**config.mk**
```make
export PLATFORM = asap7
export DESIGN_NAME = serial_rx_sync_ctrl
export DESIGN_NICKNAME = d
export VERILOG_FILES = /design/src/rtl/serial_rx_sync_ctrl.sv
export SDC_FILE = /design/constraint.sdc
export NUM_CORES = 1
export LEC_CHECK = 0
export ABC_AREA = 1
export BUFFER_PORTS_ARGS = -buffer_cell BUFx2_ASAP7_75t_R
export CAP_MARGIN = 25
export CORE_ASPECT_RATIO = 0.6
export CORE_MARGIN = 1
export CORE_UTILIZATION = 59
export CORNER = WC
export DETAILED_ROUTE_END_ITERATION = 8
export PLACE_DENSITY = 0.81
export SYNTH_ARGS = -nofsm -noshare
export SYNTH_HDL_FRONTEND = slang
export SYNTH_SLANG_ARGS = --single-unit
```
**constraint.sdc**
```tcl
# times in ps, capacitances in fF
create_clock -name not_clk -period 433 [get_ports not_clk]
set_clock_uncertainty 5 [all_clocks]
set_input_delay 86.6 -clock not_clk [delete_from_list [all_inputs] [get_ports not_clk]]
set_output_delay 86.6 -clock not_clk [all_outputs]
set_load 5 [all_outputs]
```
**src/rtl/serial_rx_sync_ctrl.sv**
```systemverilog
// Serial lane byte aligner: hunts for the comma at any bit offset, confirms
// lock over several aligned commas, then emits framed bytes at bit rate.
//
// Ports:
//   not_clk     bit clock, rising edge
//   reset       synchronous, active-high
//   data_in     serial bit, MSB first
//   resync      one-cycle request to drop lock and re-hunt
//   byte_out    aligned byte, 0x00 for commas and outside ACTIVE
//   byte_strobe one-cycle pulse per byte boundary while ACTIVE
//   valid_out   byte_out carries data, only with byte_strobe
//   active      lane locked
//   lock_state  00 SEARCH, 01 CONFIRM, 10 ACTIVE
//   loss_cnt    saturating count of ACTIVE->SEARCH drops
module serial_rx_sync_ctrl #(
  parameter logic [7:0]  COMMA        = 8'hBC,
  parameter int unsigned COMMA_LOCK   = 4,
  parameter int unsigned MISALIGN_MAX = 2
) (
  input  logic       not_clk,
  input  logic       reset,
  input  logic       data_in,
  input  logic       resync,
  output logic [7:0] byte_out,
  output logic       byte_strobe,
  output logic       valid_out,
  output logic       active,
  output logic [1:0] lock_state,
  output logic [7:0] loss_cnt
);

  localparam logic [3:0] LOCK_N = 4'(COMMA_LOCK);
  localparam logic [3:0] MIS_N  = 4'(MISALIGN_MAX);

  typedef enum logic [1:0] {
    SEARCH  = 2'b00,
    CONFIRM = 2'b01,
    ACTIVE  = 2'b10
  } state_e;

  state_e     state_q, state_d;
  logic [7:0] window_q, window_d;
  logic [2:0] bit_cnt_q, bit_cnt_d;
  logic [3:0] comma_q, comma_d;
  logic [3:0] mis_q, mis_d;
  logic [7:0] byte_q, byte_d;
  logic       strobe_q, strobe_d;
  logic       valid_q, valid_d;
  logic [7:0] loss_q, loss_d;
  logic       match;
  logic       boundary;
  logic       drop;

  assign match    = (window_q == COMMA);
  assign boundary = (bit_cnt_q == 3'd0);

  always_comb begin
    window_d  = {window_q[6:0], data_in};
    state_d   = state_q;
    bit_cnt_d = bit_cnt_q;
    comma_d   = comma_q;
    mis_d     = mis_q;
    byte_d    = 8'h00;
    strobe_d  = 1'b0;
    valid_d   = 1'b0;
    loss_d    = loss_q;
    drop      = 1'b0;

    unique case (state_q)
      SEARCH: begin
        // The match cycle itself is boundary zero of the new grid.
        if (match) begin
          bit_cnt_d = 3'd1;
          comma_d   = 4'd1;
          state_d   = (LOCK_N == 4'd1) ? ACTIVE : CONFIRM;
        end
      end
      CONFIRM: begin
        bit_cnt_d = bit_cnt_q + 3'd1;
        if (resync) begin
          drop = 1'b1;
        end else if (boundary) begin
          if (match) begin
            comma_d = comma_q + 4'd1;
            if (comma_d == LOCK_N)
              state_d = ACTIVE;
          end else begin
            drop = 1'b1;
          end
        end
      end
      ACTIVE: begin
        bit_cnt_d = bit_cnt_q + 3'd1;
        if (boundary) begin
          strobe_d = 1'b1;
          if (match) begin
            mis_d = 4'd0;
          end else begin
            valid_d = 1'b1;
            byte_d  = window_q;
          end
        end else if (match) begin
          mis_d = mis_q + 4'd1;
          if (mis_d == MIS_N)
            drop = 1'b1;
        end
        if (resync)
          drop = 1'b1;
      end
      default: begin
        state_d = SEARCH;
      end
    endcase

    // One drop per edge, whatever combination of causes.
    if (drop) begin
      if (state_q == ACTIVE && loss_q != 8'hFF)
        loss_d = loss_q + 8'd1;
      state_d   = SEARCH;
      bit_cnt_d = 3'd0;
      comma_d   = 4'd0;
      mis_d     = 4'd0;
      byte_d    = 8'h00;
      strobe_d  = 1'b0;
      valid_d   = 1'b0;
    end
  end

  always_ff @(posedge not_clk) begin
    if (reset) begin
      state_q   <= SEARCH;
      window_q  <= 8'h00;
      bit_cnt_q <= 3'd0;
      comma_q   <= 4'd0;
      mis_q     <= 4'd0;
      byte_q    <= 8'h00;
      strobe_q  <= 1'b0;
      valid_q   <= 1'b0;
      loss_q    <= 8'h00;
    end else begin
      state_q   <= state_d;
      window_q  <= window_d;
      bit_cnt_q <= bit_cnt_d;
      comma_q   <= comma_d;
      mis_q     <= mis_d;
      byte_q    <= byte_d;
      strobe_q  <= strobe_d;
      valid_q   <= valid_d;
      loss_q    <= loss_d;
    end
  end

  assign byte_out    = byte_q;
  assign byte_strobe = strobe_q;
  assign valid_out   = valid_q;
  assign active      = (state_q == ACTIVE);
  assign lock_state  = state_q;
  assign loss_cnt    = loss_q;

endmodule

```
**asap7_excerpts/config.mk**
```make
# Excerpt of asap7/config.mk
# A value set with ?= is a default, which the design's own settings replace.
export DONT_USE_CELLS          = *x1p*_ASAP7* *xp*_ASAP7*
export DONT_USE_CELLS          += SDF* ICG*
export MIN_ROUTING_LAYER       ?= M2
export MIN_CLK_ROUTING_LAYER   ?= M4
export MAX_ROUTING_LAYER       ?= M7
```
**asap7_excerpts/tech.lef**
```lef
# Excerpt of asap7/lef/asap7_tech_1x_201209.lef
LAYER M2
  TYPE ROUTING ;
  DIRECTION HORIZONTAL ;
  WIDTH 0.018 ;
  PITCH 0.045 0.036 ;
END M2
LAYER M3
  TYPE ROUTING ;
  DIRECTION VERTICAL ;
  PITCH 0.036 ;
  WIDTH 0.018 ;
END M3
LAYER M4
  TYPE ROUTING ;
  DIRECTION HORIZONTAL ;
  PITCH 0.048 ;
  WIDTH 0.024 ;
END M4
LAYER M5
  TYPE ROUTING ;
  DIRECTION VERTICAL ;
  PITCH 0.048 ;
  WIDTH 0.024 ;
END M5
LAYER M6
  TYPE ROUTING ;
  DIRECTION HORIZONTAL ;
  PITCH 0.064 ;
  WIDTH 0.032 ;
END M6
LAYER M7
  TYPE ROUTING ;
  DIRECTION VERTICAL ;
  PITCH 0.064 ;
  WIDTH 0.032 ;
  TYPE ROUTING ;
  DIRECTION VERTICAL ;
END M7
# Excerpt of asap7/lef/asap7sc7p5t_28_R_1x_220121a.lef
SITE asap7sc7p5t
  CLASS CORE ;
  SIZE 0.054 BY 0.270 ;
END asap7sc7p5t
```
**asap7_excerpts/setRC.tcl**
```tcl
# Excerpt of asap7/setRC.tcl
# Resistance in kohm and capacitance in fF, per um of wire. Final timing uses extracted values instead.
set_layer_rc -layer M2 -resistance 4.62311E-02 -capacitance 1.84542E-01
set_layer_rc -layer M3 -resistance 3.63251E-02 -capacitance 1.53955E-01
set_layer_rc -layer M4 -resistance 2.03083E-02 -capacitance 1.89434E-01
set_layer_rc -layer M5 -resistance 1.93005E-02 -capacitance 1.71593E-01
set_layer_rc -layer M6 -resistance 1.18619E-02 -capacitance 1.76146E-01
set_layer_rc -layer M7 -resistance 1.25311E-02 -capacitance 1.47030E-01
set_wire_rc -signal -resistance 3.23151E-02 -capacitance 1.73323E-01
set_wire_rc -clock -resistance 5.13971E-02 -capacitance 1.44549E-01
```
**asap7_excerpts/cells.lib**
```liberty
/* Excerpt of the cell library that the flow read, with its values unchanged. Cells: for some kinds
   of gate, the type with the most instances after synthesis (run 1). Some cells of the worst setup
   path after synthesis (run 1) are included. Some of that path's arcs have their delay table, with
   only the index points near the path's slews and loads. Of an arc's conditions, only those that
   set its delay on the path are kept. Units and nominal conditions, the same in each file, are
   given once. Everything else is left out. */
/* asap7/lib/NLDM/asap7sc7p5t_AO_RVT_SS_nldm_211120.lib.gz */
library (asap7sc7p5t_AO_RVT_SS_nldm_211120) {
  delay_model : table_lookup;
  capacitive_load_unit (1,ff);
  leakage_power_unit : "1pW";
  time_unit : "1ps";
  voltage_unit : "1V";
  nom_temperature : 100;
  nom_voltage : 0.63;
  operating_conditions (PVT_0P63V_100C) {
    process : 1;
    temperature : 100;
    voltage : 0.63;
  }
  lu_table_template (delay_template_7x7_x1) {
    variable_1 : input_net_transition;
    variable_2 : total_output_net_capacitance;
  }
  cell (AOI21x1_ASAP7_75t_R) {
    area : 0.11664;
    pin (Y) {
      direction : output;
      function : "(!A1 * !B) + (!A2 * !B)";
      max_capacitance : 23.04;
      timing () {
        related_pin : "B";
        timing_sense : negative_unate;
        timing_type : combinational;
        when : "(A1 * !A2)";
        cell_rise (delay_template_7x7_x1) {
          index_1 ("20, 40, 80, 160");
          index_2 ("1.44, 2.88");
          values ( \
            "24.1901, 33.5064", \
            "30.3571, 39.7861", \
            "38.696, 51.1951", \
            "48.9716, 65.8487" \
          );
        }
      }
    }
    pin (A1) {
      direction : input;
      capacitance : 1.02945;
    }
    pin (A2) {
      direction : input;
      capacitance : 0.885352;
    }
    pin (B) {
      direction : input;
      capacitance : 1.06635;
    }
  }
}
/* asap7/lib/NLDM/asap7sc7p5t_INVBUF_RVT_SS_nldm_220122.lib.gz */
library (asap7sc7p5t_INVBUF_RVT_SS_nldm_211120) {
  lu_table_template (delay_template_7x7_x1) {
    variable_1 : input_net_transition;
    variable_2 : total_output_net_capacitance;
  }
  cell (BUFx6f_ASAP7_75t_R) {
    area : 0.1458;
    pin (Y) {
      direction : output;
      function : "A";
      max_capacitance : 184.32;
      timing () {
        related_pin : "A";
        timing_sense : positive_unate;
        timing_type : combinational;
        cell_rise (delay_template_7x7_x1) {
          index_1 ("10, 20, 40");
          index_2 ("5.76, 11.52, 23.04, 46.08");
          values ( \
            "26.2877, 32.9521, 45.683, 70.6435", \
            "29.8465, 36.5101, 49.2132, 74.2049", \
            "36.4116, 43.1712, 55.8653, 80.8319" \
          );
        }
      }
    }
    pin (A) {
      direction : input;
      capacitance : 1.11924;
    }
  }
  cell (INVx1_ASAP7_75t_R) {
    area : 0.04374;
    leakage_power () {
      value : 707.158;
    }
    pin (Y) {
      direction : output;
      function : "!A";
      max_capacitance : 46.08;
    }
    pin (A) {
      direction : input;
      capacitance : 0.578766;
    }
  }
  cell (INVx2_ASAP7_75t_R) {
    area : 0.05832;
    pin (Y) {
      direction : output;
      function : "!A";
      max_capacitance : 92.16;
      timing () {
        related_pin : "A";
        timing_sense : negative_unate;
        timing_type : combinational;
        cell_rise (delay_template_7x7_x1) {
          index_1 ("20, 40, 80");
          index_2 ("2.88, 5.76, 11.52");
          values ( \
            "19.3887, 28.6687, 47.0249", \
            "26.0429, 36.1645, 54.5015", \
            "34.8508, 49.1032, 69.9361" \
          );
        }
      }
    }
    pin (A) {
      direction : input;
      capacitance : 1.10936;
    }
  }
}
/* asap7/lib/NLDM/asap7sc7p5t_OA_RVT_SS_nldm_211120.lib.gz */
library (asap7sc7p5t_OA_RVT_SS_nldm_211120) {
  lu_table_template (delay_template_7x7_x1) {
    variable_1 : input_net_transition;
    variable_2 : total_output_net_capacitance;
  }
  cell (OAI21x1_ASAP7_75t_R) {
    area : 0.11664;
    pin (Y) {
      direction : output;
      function : "(!A1 * !A2) + (!B)";
      max_capacitance : 46.08;
      timing () {
        related_pin : "B";
        timing_sense : negative_unate;
        timing_type : combinational;
        when : "(!A1 * A2)";
        cell_rise (delay_template_7x7_x1) {
          index_1 ("10, 20");
          index_2 ("0.72, 1.44, 2.88");
          values ( \
            "10.0021, 12.4443, 17.2734", \
            "13.127, 16.0985, 20.9088" \
          );
        }
      }
    }
    pin (A1) {
      direction : input;
      capacitance : 1.02824;
    }
    pin (A2) {
      direction : input;
      capacitance : 0.874367;
    }
    pin (B) {
      direction : input;
      capacitance : 1.16756;
    }
  }
}
/* asap7/lib/NLDM/asap7sc7p5t_SEQ_RVT_SS_nldm_220123.lib */
library (asap7sc7p5t_SEQ_RVT_SS_nldm_220123) {
  lu_table_template (delay_template_7x7) {
    variable_1 : input_net_transition;
    variable_2 : total_output_net_capacitance;
  }
  cell (DFFHQNx1_ASAP7_75t_R) {
    area : 0.2916;
    leakage_power () {
      value : 3148.24;
    }
    pin (QN) {
      direction : output;
      function : "IQN";
      max_capacitance : 46.08;
      timing () {
        related_pin : "CLK";
        timing_sense : non_unate;
        timing_type : rising_edge;
        cell_fall (delay_template_7x7) {
          index_1 ("5, 10, 20");
          index_2 ("1.44, 2.88, 5.76");
          values ( \
            "77.2515, 90.3294, 109.369", \
            "79.0601, 92.1511, 111.196", \
            "82.6789, 95.7604, 114.813" \
          );
        }
      }
    }
    pin (CLK) {
      direction : input;
      capacitance : 0.446638;
    }
    pin (D) {
      direction : input;
      capacitance : 0.524726;
    }
    ff (IQN,IQNN) {
      clocked_on : "CLK";
      next_state : "!D";
    }
  }
}
/* asap7/lib/NLDM/asap7sc7p5t_SIMPLE_RVT_SS_nldm_211120.lib.gz */
library (asap7sc7p5t_SIMPLE_RVT_SS_nldm_211120) {
  lu_table_template (delay_template_7x7_x1) {
    variable_1 : input_net_transition;
    variable_2 : total_output_net_capacitance;
  }
  cell (AND3x2_ASAP7_75t_R) {
    area : 0.10206;
    pin (Y) {
      direction : output;
      function : "(A * B * C)";
      max_capacitance : 92.16;
      timing () {
        related_pin : "A";
        timing_sense : positive_unate;
        timing_type : combinational;
        cell_rise (delay_template_7x7_x1) {
          index_1 ("10, 20, 40");
          index_2 ("1.44, 2.88");
          values ( \
            "40.6604, 47.2846", \
            "43.343, 49.9639", \
            "49.6849, 56.2925" \
          );
        }
      }
    }
    pin (A) {
      direction : input;
      capacitance : 0.548068;
    }
    pin (B) {
      direction : input;
      capacitance : 0.509482;
    }
    pin (C) {
      direction : input;
      capacitance : 0.542222;
    }
  }
  cell (NAND2x1_ASAP7_75t_R) {
    area : 0.08748;
    leakage_power () {
      value : 1019.9;
    }
    pin (Y) {
      direction : output;
      function : "(!A) + (!B)";
      max_capacitance : 46.08;
    }
    pin (A) {
      direction : input;
      capacitance : 0.924899;
    }
    pin (B) {
      direction : input;
      capacitance : 0.924444;
    }
  }
  cell (NAND2x2_ASAP7_75t_R) {
    area : 0.1458;
    pin (Y) {
      direction : output;
      function : "(!A) + (!B)";
      max_capacitance : 92.16;
      timing () {
        related_pin : "B";
        timing_sense : negative_unate;
        timing_type : combinational;
        cell_fall (delay_template_7x7_x1) {
          index_1 ("10, 20, 40");
          index_2 ("5.76, 11.52");
          values ( \
            "20.6181, 33.2933", \
            "23.9014, 36.5206", \
            "30.7435, 43.6297" \
          );
        }
      }
    }
    pin (A) {
      direction : input;
      capacitance : 1.79122;
    }
    pin (B) {
      direction : input;
      capacitance : 1.91095;
    }
  }
  cell (NOR2x1_ASAP7_75t_R) {
    area : 0.08748;
    leakage_power () {
      value : 1352.53;
    }
    pin (Y) {
      direction : output;
      function : "(!A * !B)";
      max_capacitance : 46.08;
    }
    pin (A) {
      direction : input;
      capacitance : 0.940205;
    }
    pin (B) {
      direction : input;
      capacitance : 0.955654;
    }
  }
}
```
== The excerpt's cells in the synthesized netlist (run 1) ==
Cells by type
  INVx1: number 41, area of all instances 1.793 sq um
  DFFHQNx1: number 39, area of all instances 11.372 sq um
  NOR2x1: number 28, area of all instances 2.449 sq um
  NAND2x1: number 18, area of all instances 1.575 sq um
  AOI21x1: number 14, area of all instances 1.633 sq um
  OAI21x1: number 11, area of all instances 1.283 sq um
  INVx2: number 3, area of all instances 0.175 sq um
  BUFx6f: number 2, area of all instances 0.292 sq um
  NAND2x2: number 2, area of all instances 0.292 sq um
  AND3x2: number 1, area of all instances 0.102 sq um
  types not in the excerpt (19): number 80, area of all instances 9.944 sq um
  all cells: number 239, area of all instances 30.910 sq um

== Cell delays on the worst setup path before layout (run 1) ==
OpenSTA, ideal clock, no wires.
Launch
  path kind: register to register
  clock arrival at the launching flip-flop: 0.0 ps
Arc by arc
  DFFHQNx1: pins CLK -> QN, transitions rise -> fall, input transition 0.0 ps, output load 4.55 fF, cell delay 99.5 ps, output arrival 99.5 ps
  INVx2: pins A -> Y, transitions fall -> rise, input transition 70.4 ps, output load 5.96 fF, cell delay 46.7 ps, output arrival 146.2 ps
  NOR2x1: pins B -> Y, transitions rise -> fall, input transition 57.8 ps, output load 3.65 fF, cell delay 43.6 ps, output arrival 189.8 ps
  AOI21x1: pins B -> Y, transitions fall -> rise, input transition 52.7 ps, output load 2.18 fF, cell delay 38.3 ps, output arrival 228.2 ps
  INVx2: pins A -> Y, transitions rise -> fall, input transition 49.8 ps, output load 1.17 fF, cell delay 17.4 ps, output arrival 245.5 ps
  OAI21x1: pins B -> Y, transitions fall -> rise, input transition 17.6 ps, output load 1.12 fF, cell delay 14.0 ps, output arrival 259.5 ps
  BUFx6f: pins A -> Y, transitions rise -> rise, input transition 29.3 ps, output load 11.57 fF, cell delay 39.7 ps, output arrival 299.2 ps
  NAND2x2: pins B -> Y, transitions rise -> fall, input transition 33.6 ps, output load 8.35 fF, cell delay 34.3 ps, output arrival 333.5 ps
  INVx3: pins A -> Y, transitions fall -> rise, input transition 50.8 ps, output load 3.00 fF, cell delay 24.3 ps, output arrival 357.8 ps
  AND3x2: pins A -> Y, transitions rise -> rise, input transition 28.5 ps, output load 0.52 fF, cell delay 41.8 ps, output arrival 399.6 ps
End of the path
  arrival: 399.6 ps
  required time: 398.9 ps
  path slack: -0.7 ps

==> impl_metrics.json, run 1 <==
{
  "drt-vias-per-instance": 6.22,
  "crit_slowest_cell": "DFFHQNx1",
  "r2r_cells": 7,
  "grt_setup_unrepaired": "false",
  "final_common_cell": "BUFx2",
  "numCtsBuffers": 5,
  "crit_fanout": 7,
  "sequentialPowerShare_pct": 62.0,
  "clockBufferDepth": 2,
  "crit_start": "lock_state[0]",
  "avgSynthCellArea_um2": 0.129,
  "die_w_um": 11.3,
  "dieArea_um2": 86.3,
  "die_y_um": 7.61,
  "p_sw_mw": 0.0299,
  "syn_nets": 243,
  "cts_sinks": 39,
  "reg2reg_slack_ps": 20,
  "drtIter0Drc": 24,
  "initial_core_util_pct": 61.6,
  "p_int_mw": 0.105,
  "pre_cts_ws_ps": 20.0,
  "drc": 0,
  "cts-hold-fix-buffers": 0,
  "dr.pass1.iters": 2,
  "syn_area_um2": 30.9,
  "required_ps": 341,
  "layout.cells.non_filler": 327,
  "dp.cells": 313,
  "syn_to_final_growth_pct": 15.7,
  "cts_tree": "built",
  "status": "finished clean",
  "synth_top_area_share_pct": 36.8,
  "most-common-layout-cells": "BUFx2, INVx1, DFFHQNx1",
  "root_buffer": "BUFx2",
  "vias": 2035,
  "ir_drop_mv": 2.08,
  "cap_violations": 0,
  "clkPwrFrac_pct": 34.6,
  "grtUsageTotal_pct": 7.49,
  "final_layout_size_suffix_gt1_share_pct": 31.4,
  "layout.nets": 290,
  "hold_end": "window_q[0]",
  "seq_area_frac_synth_pct": 36.8,
  "fmax_mhz": 2400,
  "wl_per_cell_um": 1.49,
  "wl_m3_um": 202,
  "grt-ovfl-total": 0,
  "dp_hpwl_um": 377,
  "finalMaxSlewViolations": 0,
  "end_kind": "primary output",
  "synthCells": 239,
  "routabilityCongestion": 0.566,
  "worst_hold_slack_ps": 25.9,
  "switching_share_pct": 22.1,
  "post-route-util_pct": 71.3,
  "hold_viol_final": 0,
  "crit_type": "flop to primary output",
  "placementRows": 20,
  "setup_viol": 0,
  "ys_top_cells_by_area": "DFFHQNx1, NOR2x1, NAND3x1",
  "m2Wirelength_um": 224,
  "power_density_nw_per_um2": 3790,
  "seqCellArea_um2": 11.4,
  "slowest_delay_ps": 101,
  "wirelength_um": 488,
  "r2r-start": "bit_cnt_q[1]",
  "pin_count": 25,
  "maxSlewHeadroom_pct": 54.2,
  "coreArea_um2": 50.2,
  "n_fill_cell": 247,
  "r2r_end": "comma_q[2]",
  "clkLatencyLatePin_ps": 80,
  "grt_max_degree": 16,
  "setup.worst_path.start_class": "flop",
  "power.leakage_nw": 460,
  "fin_crit_sh_pct": 96.2,
  "antenna_left": 0,
  "tightest_slew_ps": 146,
  "clk_pin_slew_ps": 53,
  "min_from": "data_in",
  "routed.top_layer": "M5",
  "crit_chain": "INVx3 -> NOR2x2 -> BUFx6f -> BUFx2",
  "yosys_warnings": 1,
  "htree_levels": 2,
  "insertedDiodeCount": 0,
  "portBuffers": 24,
  "grt_pass1_wl_um": 827,
  "comb_power_share_pct": 3.4,
  "whs_path_depth": 2,
  "grt_pass1_vias": 1867,
  "yosysUniqueCellTypes": 29,
  "ys_seq_elements": 39,
  "hold_path_class": "input pin to flop",
  "m4WireLength_um": 49,
  "fin_crit_ps": 416,
  "multiInputGateArea_um2": 16.7,
  "layout_setup_ws_ps": 16.6,
  "yosysTopAreaCell": "DFFHQNx1",
  "arrival_ps": 325
}
area by class of cell:
class	instances	area share, %
inverters	46	5.91
well taps	40	3.26
clock buffers	8	2.00
multi-input cells	146	46.6
flip-flops and latches	39	31.8
repair buffers	48	10.4
per-layer routing:
layer	vias up	track usage (%)
M7	-	0
M6	0	0
M5	0	2.09
M4	16	2.97
M3	91	12.3
M2	1086	19.7
M1	842	-
power groups by stage:
stage	logic [mW]	clock network, mW	registers, mW
floorplan	0.00318	0	0.0879
finish	0.00458	0.0469	0.0841
global route	0.00479	0.0504	0.0842
CTS	0.00457	0.0472	0.0841
detailed placement	0.00454	0	0.0878
global placement	0.00450	0	0.0878
through the flow:
stage                     setup TNS [ps]  area (µm²)  power [mW]
after CTS                              0        35.3       0.136
after floorplan                   -0.718        30.9      0.0910
after global placement                 0        34.4      0.0923
after detailed placement               0        34.4      0.0924
final                                  0        35.8       0.136
after global routing                   0        35.8       0.139
state kept, by name (all words and copies together) (netlist names):
register / cells
bit_cnt_q: 3
byte_out: 8
byte_strobe: 1
comma_q: 4
lock_state: 2
loss_cnt: 8
mis_q: 4
valid_out: 1
window_q: 8
logic make-up after synthesis:
| group | Yosys count | synth area share, % |
|---|---|---|
| and+or+nand+nor | 95 | 33.7 |
| buffers and inverters | 54 | 9.25 |
| AOI/OAI and AO/OA | 44 | 16.6 |
| DFF | 39 | 36.8 |
| xor gates and xnor gates | 7 | 3.63 |
worst max-delay path, delay by kind of cell (launching register included):
family / cells / cell delay, ps
simple gates: 1 / 34
buf+inv: 3 / 109
flops: 1 / 101
Yosys cell counts:
master    instances
DFFHQNx1         39
OR3x1             3
NOR2x1           28
INVx3             2
AND4x1            1
NAND2x1          18
BUFx3             1
OA21x2            4
NOR2x2            2
XNOR2x2           1
NAND2x2           2
AND2x2           12
INVx1            41
XOR2x2            6
AOI21x1          14
AND3x1            3
INVx2             3
BUFx2             5
AOI22x1           1
OR4x1             1
NOR3x1           10
AOI211x1          5
NAND3x2           1
OAI21x1          11
AND3x2            1
AO21x1            9
OR5x1             1
BUFx6f            2
NAND3x1          12
repair_timing:
action                                  in CTS  in global routing
resized for setup                            0                  4
pin swaps                                    0                  1
setup buffers                                2                  4
hold endpoints to repair                     0                  0
endpoints found under the setup margin       1                 11
worst max path at each step:
stage	slack, ps	cells after the start	endpoint
2_1_floorplan	-0.7	9	mis_q[0]
3_3_place_gp	23	9	loss_cnt[0]
3_5_place_dp	20	9	loss_cnt[6]
4_1_cts	0.4	4	active
5_1_grt	2	4	active
6_report	17	4	active
Note: power is estimated with default switching activity, not from simulation.
==> inputs of run 2 (changes only) <==
==> constraint.sdc (replaced) <==
# times in ps, capacitances in fF
create_clock -name not_clk -period 490 [get_ports not_clk]
set_clock_uncertainty 5 [all_clocks]
set_input_delay 98 -clock not_clk [delete_from_list [all_inputs] [get_ports not_clk]]
set_output_delay 98 -clock not_clk [all_outputs]
set_load 5 [all_outputs]
==> impl_metrics.json, run 2 (same netlist as run 1, synthesis figures left out) <==
{
  "ir_drop_mv": 2.00,
  "wl_per_cell_um": 1.48,
  "crit_type": "flop to flop",
  "drc": 0,
  "layout_setup_ws_ps": 33.7,
  "setup_viol": 0,
  "grt_max_degree": 16,
  "die_y_um": 7.61,
  "dp_hpwl_um": 355,
  "arrival_ps": 508,
  "drtIter0Drc": 34,
  "power_density_nw_per_um2": 3520,
  "final_layout_size_suffix_gt1_share_pct": 27.6,
  "required_ps": 542,
  "syn_to_final_growth_pct": 11.6,
  "pre_cts_ws_ps": 47.7,
  "pin_count": 25,
  "drt-vias-per-instance": 6.15,
  "worst_hold_slack_ps": 35.6,
  "grt-ovfl-total": 0,
  "antenna_left": 0,
  "fin_crit_ps": 456,
  "insertedDiodeCount": 0,
  "post-route-util_pct": 68.8,
  "grt_setup_unrepaired": "false",
  "coreArea_um2": 50.2,
  "power.leakage_nw": 425,
  "portBuffers": 24,
  "setup.worst_path.start_class": "flop",
  "maxSlewHeadroom_pct": 47.8,
  "cts_tree": "built",
  "wirelength_um": 462,
  "hold_path_class": "input pin to flop",
  "grt_pass1_vias": 1857,
  "layout.nets": 275,
  "clkPwrFrac_pct": 35.6,
  "vias": 1918,
  "tightest_slew_ps": 167,
  "switching_share_pct": 22.7,
  "comb_power_share_pct": 3.1,
  "dieArea_um2": 86.3,
  "p_int_mw": 0.0934,
  "crit_start": "window_q[6]",
  "most-common-layout-cells": "INVx1, DFFHQNx1, BUFx2",
  "finalMaxSlewViolations": 0,
  "die_w_um": 11.3,
  "routabilityCongestion": 0.542,
  "clk_pin_slew_ps": 58,
  "cap_violations": 0,
  "root_buffer": "BUFx2",
  "clkLatencyLatePin_ps": 81,
  "end_kind": "flop",
  "min_from": "data_in",
  "setup-tns-final_ps": 0,
  "r2r-start": "window_q[6]",
  "fmax_mhz": 2190,
  "hold_viol_final": 0,
  "htree_levels": 2,
  "p_sw_mw": 0.0276,
  "crit_fanout": 7,
  "status": "finished clean",
  "dr.pass1.iters": 4,
  "cts_sinks": 39,
  "grtUsageTotal_pct": 7.11,
  "clockBufferDepth": 2,
  "postCtsSetupBuffers": 0,
  "fin_crit_sh_pct": 93.1,
  "ctsResizeCount": 0,
  "sequentialPowerShare_pct": 61.3,
  "placementRows": 20,
  "cts-hold-fix-buffers": 0,
  "final_common_cell": "INVx1",
  "numCtsBuffers": 5,
  "grt_pass1_wl_um": 782,
  "initial_core_util_pct": 61.6
}
==> run 2: cell count changes in the layout (fill, tap and decap cells not counted), sizes merged <==
cell,change
BUF,-16
INV,+1
==> run 2: metrics by stage <==
stage	area [µm²]	power, mW	std cells
after floorplan	30.9	0.0805	239
after global placement	33.7	0.0814	304
after detailed placement	33.7	0.0814	304
after CTS	34.5	0.122	312
after global routing	34.5	0.124	312
final	34.5	0.121	312
==> run 2: power by group through the flow <==
stage	sequential, mW	combinational [mW]	clock, mW
6_report	0.0744	0.00374	0.0432
4_1_cts	0.0744	0.00376	0.0436
5_1_grt	0.0745	0.00390	0.0460
3_3_place_gp	0.0777	0.00371	0
3_5_place_dp	0.0777	0.00374	0
2_1_floorplan	0.0777	0.00285	0
==> run 2: final timing paths <==
kind / to / slack (ps) / cells past startpoint
max reg2reg: mis_q[3] / 34 / 9
min: window_q[0] / 36 / 2
max: mis_q[3] / 34 / 9
min reg2reg: loss_cnt[7] / 88 / 1
==> run 2: area by class of cell <==
cell class	instances	area (µm²)
Clock buffer	7	0.685
Clock inverter	1	0.0729
Fill cell	284	15.7
Inverter	46	2.11
Multi-Input combinational cell	146	16.7
Sequential cell	39	11.4
Tap cell	40	1.17
Timing Repair Buffer	33	2.41
==> run 2: critical path, stage by stage, from the launching register on <==
cell and delay, ps:
DFFHQNx1 112, INVx1 27, NOR2x1 27, NAND2x1 27
OAI21x1 31, OAI21x1 24, OAI21x1 62, NAND2x2 30
BUFx2 57, AOI211x1 28
==> run 2: layer usage <==
layer / wire length (µm) / global-route usage, %
M3: 197 / 12.5
M7: 0 / 0
M4: 44 / 3.35
M2: 207 / 17.0
M5: 12 / 2.14
M6: 0 / 0
==> inputs of run 3 (changes only) <==
--- a/config.mk
+++ b/config.mk
@@ -10,10 +10,9 @@
 export CAP_MARGIN = 25
 export CORE_ASPECT_RATIO = 0.6
 export CORE_MARGIN = 1
-export CORE_UTILIZATION = 59
+export CORE_UTILIZATION = 30
 export CORNER = WC
 export DETAILED_ROUTE_END_ITERATION = 8
-export PLACE_DENSITY = 0.81
 export SYNTH_ARGS = -nofsm -noshare
 export SYNTH_HDL_FRONTEND = slang
 export SYNTH_SLANG_ARGS = --single-unit
==> impl_metrics.json, run 3 (same netlist as run 1, synthesis figures left out) <==
{
  "status": "finished clean",
  "drt-vias-per-instance": 5.80,
  "fmax_mhz": 2210,
  "setup-tns-final_ps": 0,
  "p_sw_mw": 0.0259,
  "clk_pin_slew_ps": 34,
  "fin_crit_sh_pct": 92.5,
  "drtIter0Drc": 39,
  "hold_viol_final": 0,
  "syn_to_final_growth_pct": 12.9,
  "final_layout_size_suffix_gt1_share_pct": 26.8,
  "die_w_um": 15.1,
  "grt_pass1_vias": 1749,
  "finalMaxSlewViolations": 0,
  "dr.pass1.iters": 2,
  "clkPwrFrac_pct": 37.6,
  "layout.nets": 273,
  "grtUsageTotal_pct": 4.28,
  "ctsResizeCount": 0,
  "clkLatencyLatePin_ps": 80,
  "wirelength_um": 484,
  "wl_per_cell_um": 1.49,
  "drc": 0,
  "crit_slowest_cell": "DFFHQNx1",
  "hold_path_class": "input pin to flop",
  "comb_power_share_pct": 2.9,
  "grt_max_degree": 16,
  "switching_share_pct": 20.7,
  "path_common_cell": "BUFx2",
  "power_density_nw_per_um2": 3600,
  "clockBufferDepth": 2,
  "dieArea_um2": 149,
  "coreArea_um2": 98.8,
  "cts_sinks": 39,
  "dp_hpwl_um": 386,
  "sequentialPowerShare_pct": 59.5,
  "crit_chain": "INVx3 -> NOR2x2 -> BUFx2 -> BUFx2",
  "cts-hold-fix-buffers": 0,
  "required_ps": 387,
  "grt-ovfl-total": 0,
  "fin_crit_ps": 453,
  "routabilityCongestion": 0.519,
  "slowest_delay_ps": 103,
  "htree_levels": 2,
  "antenna_left": 0,
  "root_buffer": "BUFx4",
  "portBuffers": 24,
  "power.leakage_nw": 424,
  "grt_setup_unrepaired": "false",
  "cap_violations": 0,
  "final_common_cell": "INVx1",
  "insertedDiodeCount": 0,
  "placementRows": 28,
  "initial_core_util_pct": 31.3,
  "die_y_um": 9.86,
  "pin_count": 25,
  "postCtsSetupBuffers": 0,
  "tightest_slew_ps": 171,
  "worst_hold_slack_ps": 40.3,
  "setup.worst_path.start_class": "flop",
  "arrival_ps": 350,
  "cts_tree": "built",
  "grt_pass1_wl_um": 812,
  "most-common-layout-cells": "INVx1, DFFHQNx1, BUFx2",
  "crit_fanout": 8,
  "maxSlewHeadroom_pct": 46.4,
  "n_fill_cell": 468,
  "end_kind": "primary output",
  "p_int_mw": 0.0992,
  "power.total_mw": 0.126,
  "ir_drop_mv": 1.05,
  "vias": 1884,
  "crit_type": "flop to primary output",
  "setup_viol": 0,
  "numCtsBuffers": 5
}
## run 3: cell types whose count changed in the layout (fill, tap and decap cells not counted)
cell	change
BUFx2	-7
INVx3	-1
BUFx4	+5
## run 3: routing by layer
metal	vias up	wire, µm	part of all wire [%]	GRT usage, %
M7	-	0	0	0
M6	0	0	0	0
M5	0	13	2.7	1.29
M4	18	35	7.2	2.34
M3	65	197	41	6.88
M2	994	238	49	10.6
M1	807	-	-	-
## run 3: stage by stage
step,instance area [µm²],setup slack (ps),util [%],instances
after floorplan,30.9,56.3,-,239
after global placement,34.1,62.5,34.5,318
after detailed placement,34.1,56.3,34.5,318
after CTS,34.9,35.5,35.3,325
after global routing,34.9,23.4,35.3,325
final,34.9,36.8,35.3,325
## run 3: final cells by class
class / count / area, µm² / area share [%]
multi-input combinational: 146 / 16.7 / 47.8
sequential: 39 / 11.4 / 32.6
timing repair buffer: 31 / 2.26 / 6.48
inverter: 46 / 2.11 / 6.06
tap: 56 / 1.63 / 4.68
clock buffer: 7 / 0.831 / 2.38
## run 3: path summary, 6_finish.rpt
| check | start | slack, ps | cells past startpoint | to |
|---|---|---|---|---|
| worst min register to register | loss_cnt[7] | 86 | 1 | loss_cnt[7] |
| worst max-delay path | lock_state[0] | 37 | 4 | active |
| worst max register to register | window_q[6] | 54 | 9 | loss_cnt[2] |
| worst min-delay path | data_in | 40 | 2 | window_q[0] |
## run 3: critical path, delay by kind of cell, from the launching register on
family                 cells  cell delay, ps
AND/OR/NAND/NOR            1              28
buffers and inverters      3             137
flip-flops                 1             103
## run 3: power by group through the flow
stage	clock (mW)	sequential [mW]	combinational, mW
after floorplan	0	0.0777	0.00285
after global placement	0	0.0777	0.00363
after global routing	0.0504	0.0747	0.00384
after detailed placement	0	0.0777	0.00365
after CTS	0.0484	0.0747	0.00366
final	0.0472	0.0747	0.00360
